`src/rtl/uart_pkg.sv`:
```
// uart_pkg -- constants shared by uart_rx, uart_tx and uart_tx_arbiter.
//
// Contents:
//   DEF_CLK_FREQ, DEF_UART_BPS : default system clock and baud rate
//   UART_FRAME_BITS            : start + 8 data + stop
//   arb_state_t                : arbiter FSM encoding (IDLE=0, WAIT=1)
//   baud_cnt_max()             : clocks per bit. Every UART block derives
//                                its bit timing from this one function, so
//                                they all agree on the same numbers.
package uart_pkg;

  localparam int DEF_CLK_FREQ    = 50_000_000;
  localparam int DEF_UART_BPS    = 9600;
  localparam int UART_FRAME_BITS = 10;

  typedef enum logic {
    IDLE = 1'b0,
    WAIT = 1'b1
  } arb_state_t;

  function automatic int baud_cnt_max(input int clk_freq, input int uart_bps);
    return clk_freq / uart_bps;
  endfunction

endpackage

```
`src/rtl/uart_arb_pick.sv`:
```
// uart_arb_pick -- combinational winner selector for uart_tx_arbiter.
//
// Ports:
//   req    [NUM_REQ]  active request vector
//   ptr    [ID_W]     index of the last granted requester
//   winner [ID_W]     selected requester (0 when valid is low)
//   valid             at least one request is active
//
// Build option UART_ARB_PRIORITY_EN:
//   defined   -> fixed priority. The lowest active index wins and ptr is ignored.
//   undefined -> round-robin. The search starts at ptr+1 and wraps modulo
//                NUM_REQ, so ptr itself is considered last.
module uart_arb_pick #(
  parameter int NUM_REQ = 4
) (
  input  logic [NUM_REQ-1:0]         req,
  input  logic [$clog2(NUM_REQ)-1:0] ptr,
  output logic [$clog2(NUM_REQ)-1:0] winner,
  output logic                       valid
);

  localparam int ID_W = $clog2(NUM_REQ);

  logic [ID_W-1:0] idx;

`ifdef UART_ARB_PRIORITY_EN
  logic unused_ptr;
  assign unused_ptr = ^ptr;

  // Scan from the top down so the lowest set index is the last to be written.
  always_comb begin
    winner = '0;
    valid  = 1'b0;
    idx    = '0;
    for (int i = NUM_REQ - 1; i >= 0; i--) begin
      idx = ID_W'(i);
      if (req[idx]) begin
        valid  = 1'b1;
        winner = idx;
      end
    end
  end
`else
  // Visit ptr+1, ptr+2, ..., ptr in order. The first active request found wins.
  always_comb begin
    winner = '0;
    valid  = 1'b0;
    idx    = '0;
    for (int i = 1; i <= NUM_REQ; i++) begin
      idx = ID_W'((int'(ptr) + i) % NUM_REQ);
      if (!valid && req[idx]) begin
        valid  = 1'b1;
        winner = idx;
      end
    end
  end
`endif

endmodule

```
`src/rtl/uart_tx_arbiter.sv`:
```
// uart_tx_arbiter -- shares one uart_tx between NUM_REQ byte sources.
//
// Ports:
//   sys_clk, sys_rst_n  clock and synchronous active-low reset
//   req      [NUM_REQ]    level request per requester
//   req_data [8*NUM_REQ]  byte of requester k on bits [8k+7:8k]
//   gnt      [NUM_REQ]    one-cycle pulse: that requester's byte was taken
//   pi_data  [8]          byte handed to uart_tx
//   pi_flag               one-cycle strobe to uart_tx, coincident with gnt
//   tx_busy               high from the grant cycle until back in IDLE
//   gnt_id   [ID_W]       index of the last granted requester
//
// Handshake: a requester holds req high with valid data until it sees its
// gnt bit. The byte is captured on the grant edge. From the following
// cycle the requester may change data or drop req. A request dropped
// before it is granted is never served.
//
// After each grant the arbiter spends FRAME_CYCLES clocks in WAIT. During
// that time it ignores req while uart_tx shifts the frame out.
//
// Build option UART_ARB_PRIORITY_EN (see uart_arb_pick): fixed-priority
// selection instead of round-robin.
module uart_tx_arbiter
  import uart_pkg::*;
#(
  parameter int NUM_REQ    = 4,
  parameter int CLK_FREQ   = DEF_CLK_FREQ,
  parameter int UART_BPS   = DEF_UART_BPS,
  parameter int FRAME_BITS = UART_FRAME_BITS,
  parameter int GAP_CYCLES = 0
) (
  input  logic                       sys_clk,
  input  logic                       sys_rst_n,
  input  logic [NUM_REQ-1:0]         req,
  input  logic [8*NUM_REQ-1:0]       req_data,
  output logic [NUM_REQ-1:0]         gnt,
  output logic [7:0]                 pi_data,
  output logic                       pi_flag,
  output logic                       tx_busy,
  output logic [$clog2(NUM_REQ)-1:0] gnt_id
);

  localparam int BAUD_CNT_MAX = baud_cnt_max(CLK_FREQ, UART_BPS);
  localparam int FRAME_CYCLES = BAUD_CNT_MAX * FRAME_BITS + GAP_CYCLES;
  localparam int CNT_W        = (FRAME_CYCLES > 1) ? $clog2(FRAME_CYCLES) : 1;
  localparam int ID_W         = $clog2(NUM_REQ);

  localparam logic [CNT_W-1:0] CNT_LAST = CNT_W'(FRAME_CYCLES - 1);
  // With the pointer on the top index, requester 0 is searched first after reset.
  localparam logic [ID_W-1:0]  ID_RESET = ID_W'(NUM_REQ - 1);

  arb_state_t       state, state_nxt;
  logic [CNT_W-1:0] frame_cnt, frame_cnt_nxt;
  logic [NUM_REQ-1:0] gnt_nxt;
  logic [7:0]       pi_data_nxt;
  logic             pi_flag_nxt;
  logic             tx_busy_nxt;
  logic [ID_W-1:0]  gnt_id_nxt;

  logic [ID_W-1:0]  pick_winner;
  logic             pick_valid;

  logic [7:0] req_bytes [NUM_REQ];

  for (genvar k = 0; k < NUM_REQ; k++) begin : g_bytes
    assign req_bytes[k] = req_data[8*k +: 8];
  end

  uart_arb_pick #(
    .NUM_REQ (NUM_REQ)
  ) u_pick (
    .req    (req),
    .ptr    (gnt_id),
    .winner (pick_winner),
    .valid  (pick_valid)
  );

  always_ff @(posedge sys_clk) begin
    if (!sys_rst_n) begin
      state     <= IDLE;
      frame_cnt <= '0;
      gnt       <= '0;
      pi_data   <= 8'h00;
      pi_flag   <= 1'b0;
      tx_busy   <= 1'b0;
      gnt_id    <= ID_RESET;
    end else begin
      state     <= state_nxt;
      frame_cnt <= frame_cnt_nxt;
      gnt       <= gnt_nxt;
      pi_data   <= pi_data_nxt;
      pi_flag   <= pi_flag_nxt;
      tx_busy   <= tx_busy_nxt;
      gnt_id    <= gnt_id_nxt;
    end
  end

  // Strobes default to 0, so gnt and pi_flag last exactly one cycle.
  // pi_data and gnt_id keep their values until the next grant.
  always_comb begin
    state_nxt     = state;
    frame_cnt_nxt = frame_cnt;
    gnt_nxt       = '0;
    pi_data_nxt   = pi_data;
    pi_flag_nxt   = 1'b0;
    tx_busy_nxt   = tx_busy;
    gnt_id_nxt    = gnt_id;

    case (state)
      IDLE: begin
        if (pick_valid) begin
          gnt_nxt[pick_winner] = 1'b1;
          pi_data_nxt          = req_bytes[pick_winner];
          pi_flag_nxt          = 1'b1;
          gnt_id_nxt           = pick_winner;
          tx_busy_nxt          = 1'b1;
          frame_cnt_nxt        = '0;
          state_nxt            = WAIT;
        end
      end
      WAIT: begin
        // The counter saturates at CNT_LAST rather than wrapping. It is
        // cleared again on the next grant.
        if (frame_cnt == CNT_LAST) begin
          state_nxt   = IDLE;
          tx_busy_nxt = 1'b0;
        end else begin
          frame_cnt_nxt = frame_cnt + 1'b1;
        end
      end
      default: begin
        state_nxt = IDLE;
      end
    endcase
  end

endmodule
```
`config.mk`:
```
export PLATFORM = ihp-sg13g2
export DESIGN_NAME = uart_tx_arbiter
export DESIGN_NICKNAME = d
export VERILOG_FILES = /design/src/rtl/uart_pkg.sv /design/src/rtl/uart_arb_pick.sv /design/src/rtl/uart_tx_arbiter.sv
export SDC_FILE = /design/constraint.sdc
export NUM_CORES = 1
export LEC_CHECK = 0
export BUFFER_PORTS_ARGS = -buffer_cell sg13g2_buf_1
export CAP_MARGIN = 30
export CORE_MARGIN = 24
export CORE_UTILIZATION = 55
export CTS_CLUSTER_SIZE = 7
export DETAILED_ROUTE_END_ITERATION = 8
export PLACE_DENSITY = 0.82
export SYNTH_ARGS = -nofsm -noshare
export SYNTH_HDL_FRONTEND = slang
export SYNTH_SLANG_ARGS = --single-unit
```
`constraint.sdc`:
```
create_clock -name sys_clk -period 1.58 [get_ports sys_clk]
set_clock_uncertainty 0.15 [all_clocks]
set_input_delay 0.237 -clock sys_clk [delete_from_list [all_inputs] [get_ports sys_clk]]
set_output_delay 0.237 -clock sys_clk [all_outputs]
set_load 0.03 [all_outputs]
```
==> results.md, run 1 <==
- Final nets: 391
- PD cells: 408 nW/um^2
- Core Rows: 21
- Final Cycle Share: 0.941
- Register area share after synthesis: 0.426
- Clock root cell: buf_4
- Largest net degree at the start of global routing: 9
- DRC marker count from the first detailed-route iteration: 153
- Final min period: 1.49 ns
- Total grt overflow: 0
- Vias: 2023
- Leak Pwr: 137 nW
- Pre-antenna DRT Iters: 4
- Final Max Slew Viols: 0
- Inst Count DP: 342
- Io pins: 54
- Most common cell after layout, fill and taps aside: buf_1
- Final setup fails: 0
- Worst vdd ir: 3620 uV
- Crit path cell chain: mux2_1 > and2_1 > a221oi_1 > buf_8 > buf_8 > buf_1 > nor3_1 > nor4_1
- Width of the die: 131 microns
- Most frequent cells in the layout: buf_1, tiehi, dfrbpq_1
- Number of global-route vias before repair: 2027
- Die ar.: 17200 sq um
- Critical Path Fanout Max: 8
- Vias per inst: 5.65
- Clk Latency, worst-skew pair: 0.22 ns
- # diodes: 0
- DRT antenna net count: 0
- RSZ-0062 raised after global routing: no
- Worst Setup End Kind: flip-flop
- Hold buffer count at CTS: 0
- Number of max-fanout violations in the final report: 0
- Cell repeated most along the worst path: buf_8
- Fmax: 672 MHz
- Most used DFF post-synth: dfrbpq_1
- Synth warn: 1
- Residual DRC: 0
- CTS Buffer Depth: 2
- Routed len/inst: 22.2 microns
- Hold Crit Class: in -> reg
- Placeable Area: 6590 sq um
- Slowest-stage cell, CP: dfrbpq_2
- Crit-path max cell delay: 0.23 ns
- Syn Area/Cell: 15.6 sq um
- Area growth syn-to-layout: 23.6%
- Final hold viol count: 0
- CP arrival: 1.41 ns
- Number of max-cap violations: 0
- First-pass GRT wire length: 12400 microns
- Worst-path clk slew: 0.04 ns
- Critical Path Source Type: flip-flop
- # Taps: 0
- Bufs and invs on worst path: 3
- Setup TNS: 0 ns
- TritonCTS Buffers: 9
- Slew @ Worst Pin: 0.368 ns
- Input/output buffers: 53
- Worst slew margin: 0.853
- Initial antenna violation count: 0
- Mapped Area: 3800 sq um
- Final wirelength: 7940 microns
- Unique masters post-synth: 30
- Initial Utilization: 0.576
- GRT Overall Usage: 0.0638
- Hpwl dp: 6580 microns
- Fraction of layout cells with a size suffix above 1: 0.0615
- Syn Inst Count: 243
- Number of synthesized register bits: 33
- Kind of critical path: reg -> reg
- Post-Layout Inst Area: 4690 sq um
- H-tree levels: 3
- Critical path required time: 1.50 ns
- CTS tree: done
- Placed cell areas: 4520 sq um
- Gp weighted congestion: 0.503
- Chip height: 131 microns
- Status: completed
- Layout Cells excl Fill: 358
- Delay-heaviest family, CP: buffers and inverters
- Clock sinks: 33
-- per-stage QoR --
step / utilization / total power [mW] / hold slack [ns] / worst slack [ns]
floorplan: - / 1.40 / 0.141 / 0.179
global placement: 0.686 / 1.48 / 0.160 / 0.0347
detailed placement: 0.686 / 1.49 / 0.159 / -0.0267
CTS: 0.712 / 1.93 / 0.101 / 0.0437
global route: 0.712 / 1.99 / 0.100 / 0.00608
finish: 0.712 / 1.91 / 0.112 / 0.0925
-- layout make-up --
| type | instances | area, sq um |
|---|---|---|
| fill | 335 | 1900 |
| sequential | 33 | 1620 |
| multi-input combinational | 184 | 1950 |
| tie | 33 | 240 |
| inverter | 7 | 38.1 |
| clock buffer | 9 | 131 |
| timing repair buffer | 85 | 675 |
| clock inverter | 7 | 38.1 |
-- tightest hold or removal path, cell delays in order --
cell and delay (ns):
buf_1 0.05, nor3_1 0.10, nor4_1 0.06
-- path summary, 6_finish.rpt --
kind,start,end,slack [ns],cells after the start
hold / removal,req_data[19],pi_data[3]$_SDFFE_PN0P_,0.11,3
setup reg to reg,gnt_id[1]$_SDFFE_PN1P_,pi_data[5]$_SDFFE_PN0P_,0.09,8
hold reg to reg,frame_cnt[7]$_SDFFE_PN0P_,frame_cnt[7]$_SDFFE_PN0P_,0.17,2
setup / recovery,gnt_id[1]$_SDFFE_PN1P_,pi_data[5]$_SDFFE_PN0P_,0.09,8
-- registers in the layout, indices dropped and copies added, names as in the netlist --
register	flops
pi_data	8
frame_cnt	16
gnt_id	2
pi_flag	1
tx_busy	1
gnt	4
state	1
-- routing by layer --
metal,routed length [microns],global-route usage,up-vias
Metal3,3270,0.0926,48
Metal2,4420,0.172,886
Metal1,-,-,1089
Metal5,0,0,-
Metal4,244,0,0
-- cells by family (layout without fill, tap and decap cells) --
family	Yosys count	count (layout)	synth area share
compound gates	46	46	0.118
xor+xnor	7	7	0.0268
buf+inv	25	108	0.0578
mux	14	14	0.0669
flops	33	33	0.426
simple gates	117	117	0.303
other cells	1	33	0.00191
-- where the power goes --
group          internal [mW]  switching (mW)
logic                  0.123           0.172
clock network          0.222           0.208
registers               1.17          0.0161
total                   1.52           0.396
-- cells in the mapped netlist, drive strengths merged, types with 3 or more instances --
master	n	share of area
nand2b	4	0.0096
dfrbpq	33	0.43
xnor2	4	0.015
and2	12	0.029
nand3	7	0.017
buf	18	0.048
a21oi	24	0.059
nand2	10	0.019
nand4	6	0.017
a21o	3	0.010
inv	7	0.010
nor4	12	0.040
nor2	16	0.031
nor3	23	0.055
and4	3	0.011
mux2	14	0.067
o21ai	15	0.036
nor2b	6	0.014
or3	16	0.054
xor2	3	0.011
-- repair_timing --
action                                  CTS  global route
setup buffers                             0             0
endpoints found under the setup margin    0             6
resized for setup                         0             1
No activity file was read; power rests on OpenSTA's default activity.
==> run 2, diff against run 1 <==
--- a/config.mk
+++ b/config.mk
@@ -5,13 +5,14 @@
 export SDC_FILE = /design/constraint.sdc
 export NUM_CORES = 1
 export LEC_CHECK = 0
+export ABC_AREA = 1
 export BUFFER_PORTS_ARGS = -buffer_cell sg13g2_buf_1
 export CAP_MARGIN = 30
 export CORE_MARGIN = 24
-export CORE_UTILIZATION = 55
+export CORE_UTILIZATION = 54
 export CTS_CLUSTER_SIZE = 7
 export DETAILED_ROUTE_END_ITERATION = 8
-export PLACE_DENSITY = 0.82
+export PLACE_DENSITY = 0.81
 export SYNTH_ARGS = -nofsm -noshare
 export SYNTH_HDL_FRONTEND = slang
 export SYNTH_SLANG_ARGS = --single-unit
==> results.md, run 2 <==
- Status: completed
- Largest registers: frame_cnt: 16 flops, pi_data: 8 flops, gnt: 4 flops
- Core Util, Final: 0.779
- Critical Path Source Type: flip-flop
- RSZ-0062 raised after global routing: yes
- Vias per inst: 4.85
- Largest net degree at the start of global routing: 9
- Hold Crit Class: in -> reg
- Fraction of layout cells with a size suffix above 1: 0.181
- Slowest-stage cell, CP: dfrbpq_2
- Kind of critical path: reg -> reg
- Final Max Slew Viols: 0
- R2R Setup Slk: 0.02 ns
- CTS Buffer Depth: 2
- Number of max-cap violations: 0
- Register area share after synthesis: 0.452
- Routed len/inst: 19.0 microns
- Min-Delay Startpoint: sys_rst_n
- # diodes: 0
- Worst hold margin: 0.117 ns
- Syn Area/Cell: 13.9 sq um
- Initial Utilization: 0.584
- Leak Pwr: 110 nW
- Final setup fails: 0
- Area contributors post-synth: dfrbpq_1, nand3_1, nand2_1, nor2_1, nand2_2
- Final min period: 1.56 ns
- Unique masters post-synth: 25
- Synth top area share: 0.452
- Total grt overflow: 0
- Critical Path Fanout Max: 6
- Syn Inst Count: 258
- TritonCTS Buffers: 9
- Area growth syn-to-layout: 33.5%
- Top reg by flops: frame_cnt
- Core Rows: 20
- Placed cell areas: 4320 sq um
- Critical path required time: 1.53 ns
- Commonest cells in the netlist: nand2_1, nor2_1, dfrbpq_1
- H-tree levels: 3
- Most frequent cells in the layout: buf_1, nor2_1, tiehi
- Synth area leader: dfrbpq_1
- Number of synthesized register bits: 33
- Most used DFF post-synth: dfrbpq_1
- Worst slew margin: 0.933
- Number of global-route vias before repair: 1923
- DRC marker count from the first detailed-route iteration: 103
- Final hold viol count: 0
- Fmax: 642 MHz
- Initial antenna violation count: 0
- Post-Layout Inst Area: 4780 sq um
- Final wirelength: 7460 microns
- Max reg flops: 16
- Io pins: 54
- Sequential cell area: 1620 sq um
- CTS tree: done
- Clock sinks: 33
- Synth warn: 1
- Most common cell after layout, fill and taps aside: buf_1
- Hold path endpoint: pi_data[5]$_SDFFE_PN0P_
- Worst Setup End Kind: flip-flop
- Clk Latency, worst-skew pair: 0.22 ns
- Width of the die: 129 microns
- Worst-path clk slew: 0.04 ns
- Gp weighted congestion: 0.490
- Setup TNS: 0 ns
- Crit path cell chain: buf_8 > inv_8 > nor2_2 > nor2_2 > nand2_2 > buf_1 > nand2_1 > nand2_1 > nand2_1 > nor2b_2 > buf_2 > nand2_2 > nor2b_1 > nor2_1 > nor2b_1 > nor2_1
- Worst r2r src: gnt_id[0]$_SDFFE_PN1P_
- FF-to-FF End: pi_data[1]$_SDFFE_PN0P_
- Worst vdd ir: 8240 uV
- Clock root cell: buf_4
- Number of max-fanout violations in the final report: 0
- DRT antenna net count: 0
- Residual DRC: 0
- Final nets: 425
- Filler Cell Count: 285
- Footprint of the multi-input gates: 1790 sq um
- Vias: 1901
- PD cells: 568 nW/um^2
- Worst hold path depth: 3
- First-pass GRT wire length: 11200 microns
- GRT Overall Usage: 0.0616
- Pre-antenna DRT Iters: 4
- Chip height: 129 microns
- Crit-path max cell delay: 0.21 ns
- Die ar.: 16700 sq um
- Slew @ Worst Pin: 0.168 ns
- Worst Reg-to-Reg Cells: 16
- Hpwl dp: 6010 microns
- Worst slack, placed: 0.0158 ns
- Placeable Area: 6130 sq um
- Input/output buffers: 53
- # Taps: 0
- CP arrival: 1.51 ns
- Setup ws final: 0.0220 ns
- Final Cycle Share: 0.986
- Mapped Area: 3580 sq um
- Cell repeated most along the worst path: nand2_1
[run 2: cell types whose count changed in the layout (fill, tap and decap cells not counted), sizes merged, moves of 15 or more]
cell   before  now
inv        14   29
nor2b       6   21
or3        16    0
nor2       16   44
nand2      10   54
nand3       7   31
[run 2: final cells by class]
type | count | share of cell area
tie cells | 33 | 0.0501
clock buffers | 9 | 0.0273
inverters | 22 | 0.0296
flip-flops and latches | 33 | 0.339
clock inverters | 7 | 0.00797
multi-input cells | 196 | 0.375
repair buffers | 92 | 0.171
[run 2: critical path: cells and delay by family, from the launching register on]
family	cells	cell delay, ns
flops	1	0.21
simple gates	12	0.76
buf+inv	4	0.31
[run 2: layer usage]
metal | wire length (microns) | part of all wire | vias up | track usage
Metal5 | 0 | 0 | - | 0
Metal2 | 4300 | 0.58 | 777 | 0.162
Metal4 | 128 | 0.017 | 0 | 0
Metal3 | 3030 | 0.41 | 30 | 0.0928
Metal1 | - | - | 1094 | -
[run 2: cells by family after synthesis]
family,share of synthesized area
AND/OR/NAND/NOR,0.411
flip-flops,0.452
buffers and inverters,0.0603
AO/OA/AOI/OAI,0.0674
XOR/XNOR,0.00811
other,0.00203
[run 2: what timing repair did]
item	in CTS	in global routing
hold buffers	0	0
gates resized for setup	2	20
setup buffers	1	18
pin swaps	1	13
setup endpoints to repair	2	13
[run 2: worst max path at each step]
stage	from	end	slack [ns]	cells past startpoint
final	gnt_id[0]$_SDFFE_PN1P_	pi_data[1]$_SDFFE_PN0P_	0.02	16
after global routing	gnt_id[0]$_SDFFE_PN1P_	pi_data[5]$_SDFFE_PN0P_	-0.09	15
after CTS	gnt_id[0]$_SDFFE_PN1P_	pi_data[6]$_SDFFE_PN0P_	0.02	16
after detailed placement	gnt_id[0]$_SDFFE_PN1P_	pi_data[5]$_SDFFE_PN0P_	0.02	14
after global placement	req[3]	pi_data[5]$_SDFFE_PN0P_	0.04	13
after floorplan	gnt_id[0]$_SDFFE_PN1P_	pi_data[3]$_SDFFE_PN0P_	0.07	14
[run 2: per-stage QoR]
stage,power (mW),instances
after floorplan,1.83,290
after global placement,2.03,357
after detailed placement,2.04,357
after CTS,2.47,374
after global routing,2.87,392
final,2.71,392
[run 2: report_power, final]
| part | internal (mW) | total (mW) | switching (mW) |
|---|---|---|---|
| combinational | 0.463 | 1.03 | 0.563 |
| sequential | 1.23 | 1.26 | 0.0302 |
| clock | 0.222 | 0.423 | 0.202 |
| total | 1.92 | 2.71 | 0.795 |
==> run 3, diff against run 2 <==
--- a/config.mk
+++ b/config.mk
@@ -7,12 +7,13 @@
 export LEC_CHECK = 0
 export ABC_AREA = 1
 export BUFFER_PORTS_ARGS = -buffer_cell sg13g2_buf_1
-export CAP_MARGIN = 30
+export CELL_PAD_IN_SITES_DETAIL_PLACEMENT = 2
+export CELL_PAD_IN_SITES_GLOBAL_PLACEMENT = 2
 export CORE_MARGIN = 24
-export CORE_UTILIZATION = 54
+export CORE_UTILIZATION = 33
 export CTS_CLUSTER_SIZE = 7
 export DETAILED_ROUTE_END_ITERATION = 8
-export PLACE_DENSITY = 0.81
+export PLACE_DENSITY_LB_ADDON = 0.1
 export SYNTH_ARGS = -nofsm -noshare
 export SYNTH_HDL_FRONTEND = slang
 export SYNTH_SLANG_ARGS = --single-unit
==> constraint.sdc (replaced) <==
create_clock -name sys_clk -period 1.7 [get_ports sys_clk]
set_clock_uncertainty 0.15 [all_clocks]
set_input_delay 0.255 -clock sys_clk [delete_from_list [all_inputs] [get_ports sys_clk]]
set_output_delay 0.255 -clock sys_clk [all_outputs]
set_load 0.03 [all_outputs]
==> results.md, run 3 (synthesis gave the netlist of run 2 again) <==
- Status: completed
- Final total power: 2.54 mW
- Metal4 WL post-DR: 33 microns
- Routed len/inst: 22.9 microns
- Inst Count DP: 356
- Io pins: 54
- Sequential cell area: 1620 sq um
- Initial antenna violation count: 0
- Slew @ Worst Pin: 0.205 ns
- Worst hold path depth: 3
- R2R Setup Slk: 0.05 ns
- Input/output buffers: 53
- First-pass GRT wire length: 14200 microns
- Kind of critical path: reg -> reg
- Vias: 1962
- Number of max-fanout violations in the final report: 0
- Area growth syn-to-layout: 32.5%
- CTS tree: done
- Vias per inst: 4.99
- Number of global-route vias before repair: 2169
- # Taps: 0
- WL Metal3: 3940 microns
- Worst Reg-to-Reg Cells: 16
- Fraction of layout cells with a size suffix above 1: 0.173
- Worst slew margin: 0.918
- Residual DRC: 0
- Hpwl dp: 7370 microns
- Crit path cell chain: buf_8 > inv_8 > nand2_2 > nand2_2 > nor2_2 > buf_1 > nand4_1 > buf_2 > nand3_1 > buf_4 > nor2_2 > buf_8 > nand2_2 > nand3_1 > nor2b_1 > nor2_1
- Slowest-stage cell, CP: dfrbpq_1
- RSZ-0062 raised after global routing: yes
- PD cells: 535 nW/um^2
- Largest registers: frame_cnt: 16 flops, pi_data: 8 flops, gnt: 4 flops
- Setup ws final: 0.0461 ns
- Worst Setup End Kind: flip-flop
- DRT antenna net count: 0
- Pre-antenna DRT Iters: 4
- Footprint of the multi-input gates: 1790 sq um
- Final hold viol count: 0
- Final Max Slew Viols: 0
- Fmax: 605 MHz
- Hold path endpoint: pi_data[2]$_SDFFE_PN0P_
- Die ar.: 23200 sq um
- Critical Path Source Type: flip-flop
- CTS Buffer Depth: 2
- Width of the die: 152 microns
- Cell repeated most along the worst path: nand2_2
- Most common cell after layout, fill and taps aside: buf_1
- Clock root cell: buf_4
- DRC marker count from the first detailed-route iteration: 68
- Clock sinks: 33
- Initial Utilization: 0.351
- Worst slack, placed: -0.0301 ns
- Clk Latency, worst-skew pair: 0.22 ns
- Most frequent cells in the layout: buf_1, nor2_1, dfrbpq_1, tiehi, nand3_1
- Worst vdd ir: 3830 uV
- Critical Path Fanout Max: 8
- Final wirelength: 9020 microns
- Chip height: 152 microns
- Bufs and invs on worst path: 6
- Crit-path max cell delay: 0.19 ns
- Hold Crit Class: in -> reg
- TritonCTS Buffers: 9
- Final setup fails: 0
- Placeable Area: 10200 sq um
- Filler Cell Count: 726
- Number of max-cap violations: 0
- Worst r2r src: gnt_id[0]$_SDFFE_PN1P_
- Leak Pwr: 346 nW
- Min-Delay Startpoint: sys_rst_n
- Delay-heaviest family, CP: simple AND/OR/NAND/NOR gates
- Max reg flops: 16
- GRT Overall Usage: 0.0538
- # diodes: 0
- Top reg by flops: frame_cnt
- Wire length on Metal2: 5040 microns
- Core Rows: 26
- Final min period: 1.65 ns
- Critical path required time: 1.66 ns
- Worst-path clk slew: 0.04 ns
- Hold buffer count at CTS: 0
- Gp weighted congestion: 0.527
- Final Cycle Share: 0.973
- FF-to-FF End: pi_data[4]$_SDFFE_PN0P_
- Total grt overflow: 0
- CP arrival: 1.61 ns
- H-tree levels: 3
- Final nets: 426
- Largest net degree at the start of global routing: 9
- Layout Cells excl Fill: 393
-- run 3: metal layers --
| layer | track usage | part of all wire | vias to the layer above |
|---|---|---|---|
| Metal3 | 0.0830 | 0.44 | 6 |
| Metal5 | 0 | 0 | - |
| Metal1 | - | - | 1094 |
| Metal2 | 0.139 | 0.56 | 862 |
| Metal4 | 0 | 0.0037 | 0 |
-- run 3: what timing repair did --
action,4_1_cts,5_1_grt
resized for setup,0,17
setup endpoints to repair,0,12
setup buffers,0,22
-- run 3: worst min-delay path: stages --
cell	delay, ns
buf_1	0.09
o21ai_1	0.05
nor2_1	0.03
-- run 3: cell type report --
| type | count | area share |
|---|---|---|
| multi-input combinational | 196 | 0.376 |
| sequential | 33 | 0.341 |
| timing repair buffer | 93 | 0.167 |
| tie | 33 | 0.0505 |
| inverter | 22 | 0.0298 |
| clock buffer | 9 | 0.0275 |
| clock inverter | 7 | 0.00803 |
-- run 3: per-stage QoR --
stage	TNS (ns)	cell area (sq um)	hold WS, ns	util
global route	-0.576	4740	0.0810	0.465
CTS	0	4470	0.0857	0.439
finish	0	4740	0.0882	0.465
floorplan	0	3810	0.130	-
detailed placement	-0.0373	4300	0.145	0.422
global placement	0	4300	0.143	0.422
-- run 3: worst max path at each step --
stage	startpoint	to	slack, ns	cells past startpoint
2_1_floorplan	gnt_id[0]$_SDFFE_PN1P_	pi_data[3]$_SDFFE_PN0P_	0.19	14
6_report	gnt_id[0]$_SDFFE_PN1P_	pi_data[4]$_SDFFE_PN0P_	0.05	16
3_3_place_gp	req[0]	pi_data[4]$_SDFFE_PN0P_	0.04	15
5_1_grt	gnt_id[0]$_SDFFE_PN1P_	pi_data[4]$_SDFFE_PN0P_	-0.12	16
3_5_place_dp	req[0]	pi_data[4]$_SDFFE_PN0P_	-0.03	15
4_1_cts	gnt_id[0]$_SDFFE_PN1P_	pi_data[4]$_SDFFE_PN0P_	0.0002	16
-- run 3: where the power goes --
group	internal (mW)	switching [mW]
clock network	0.206	0.196
logic	0.413	0.545
registers	1.15	0.0299
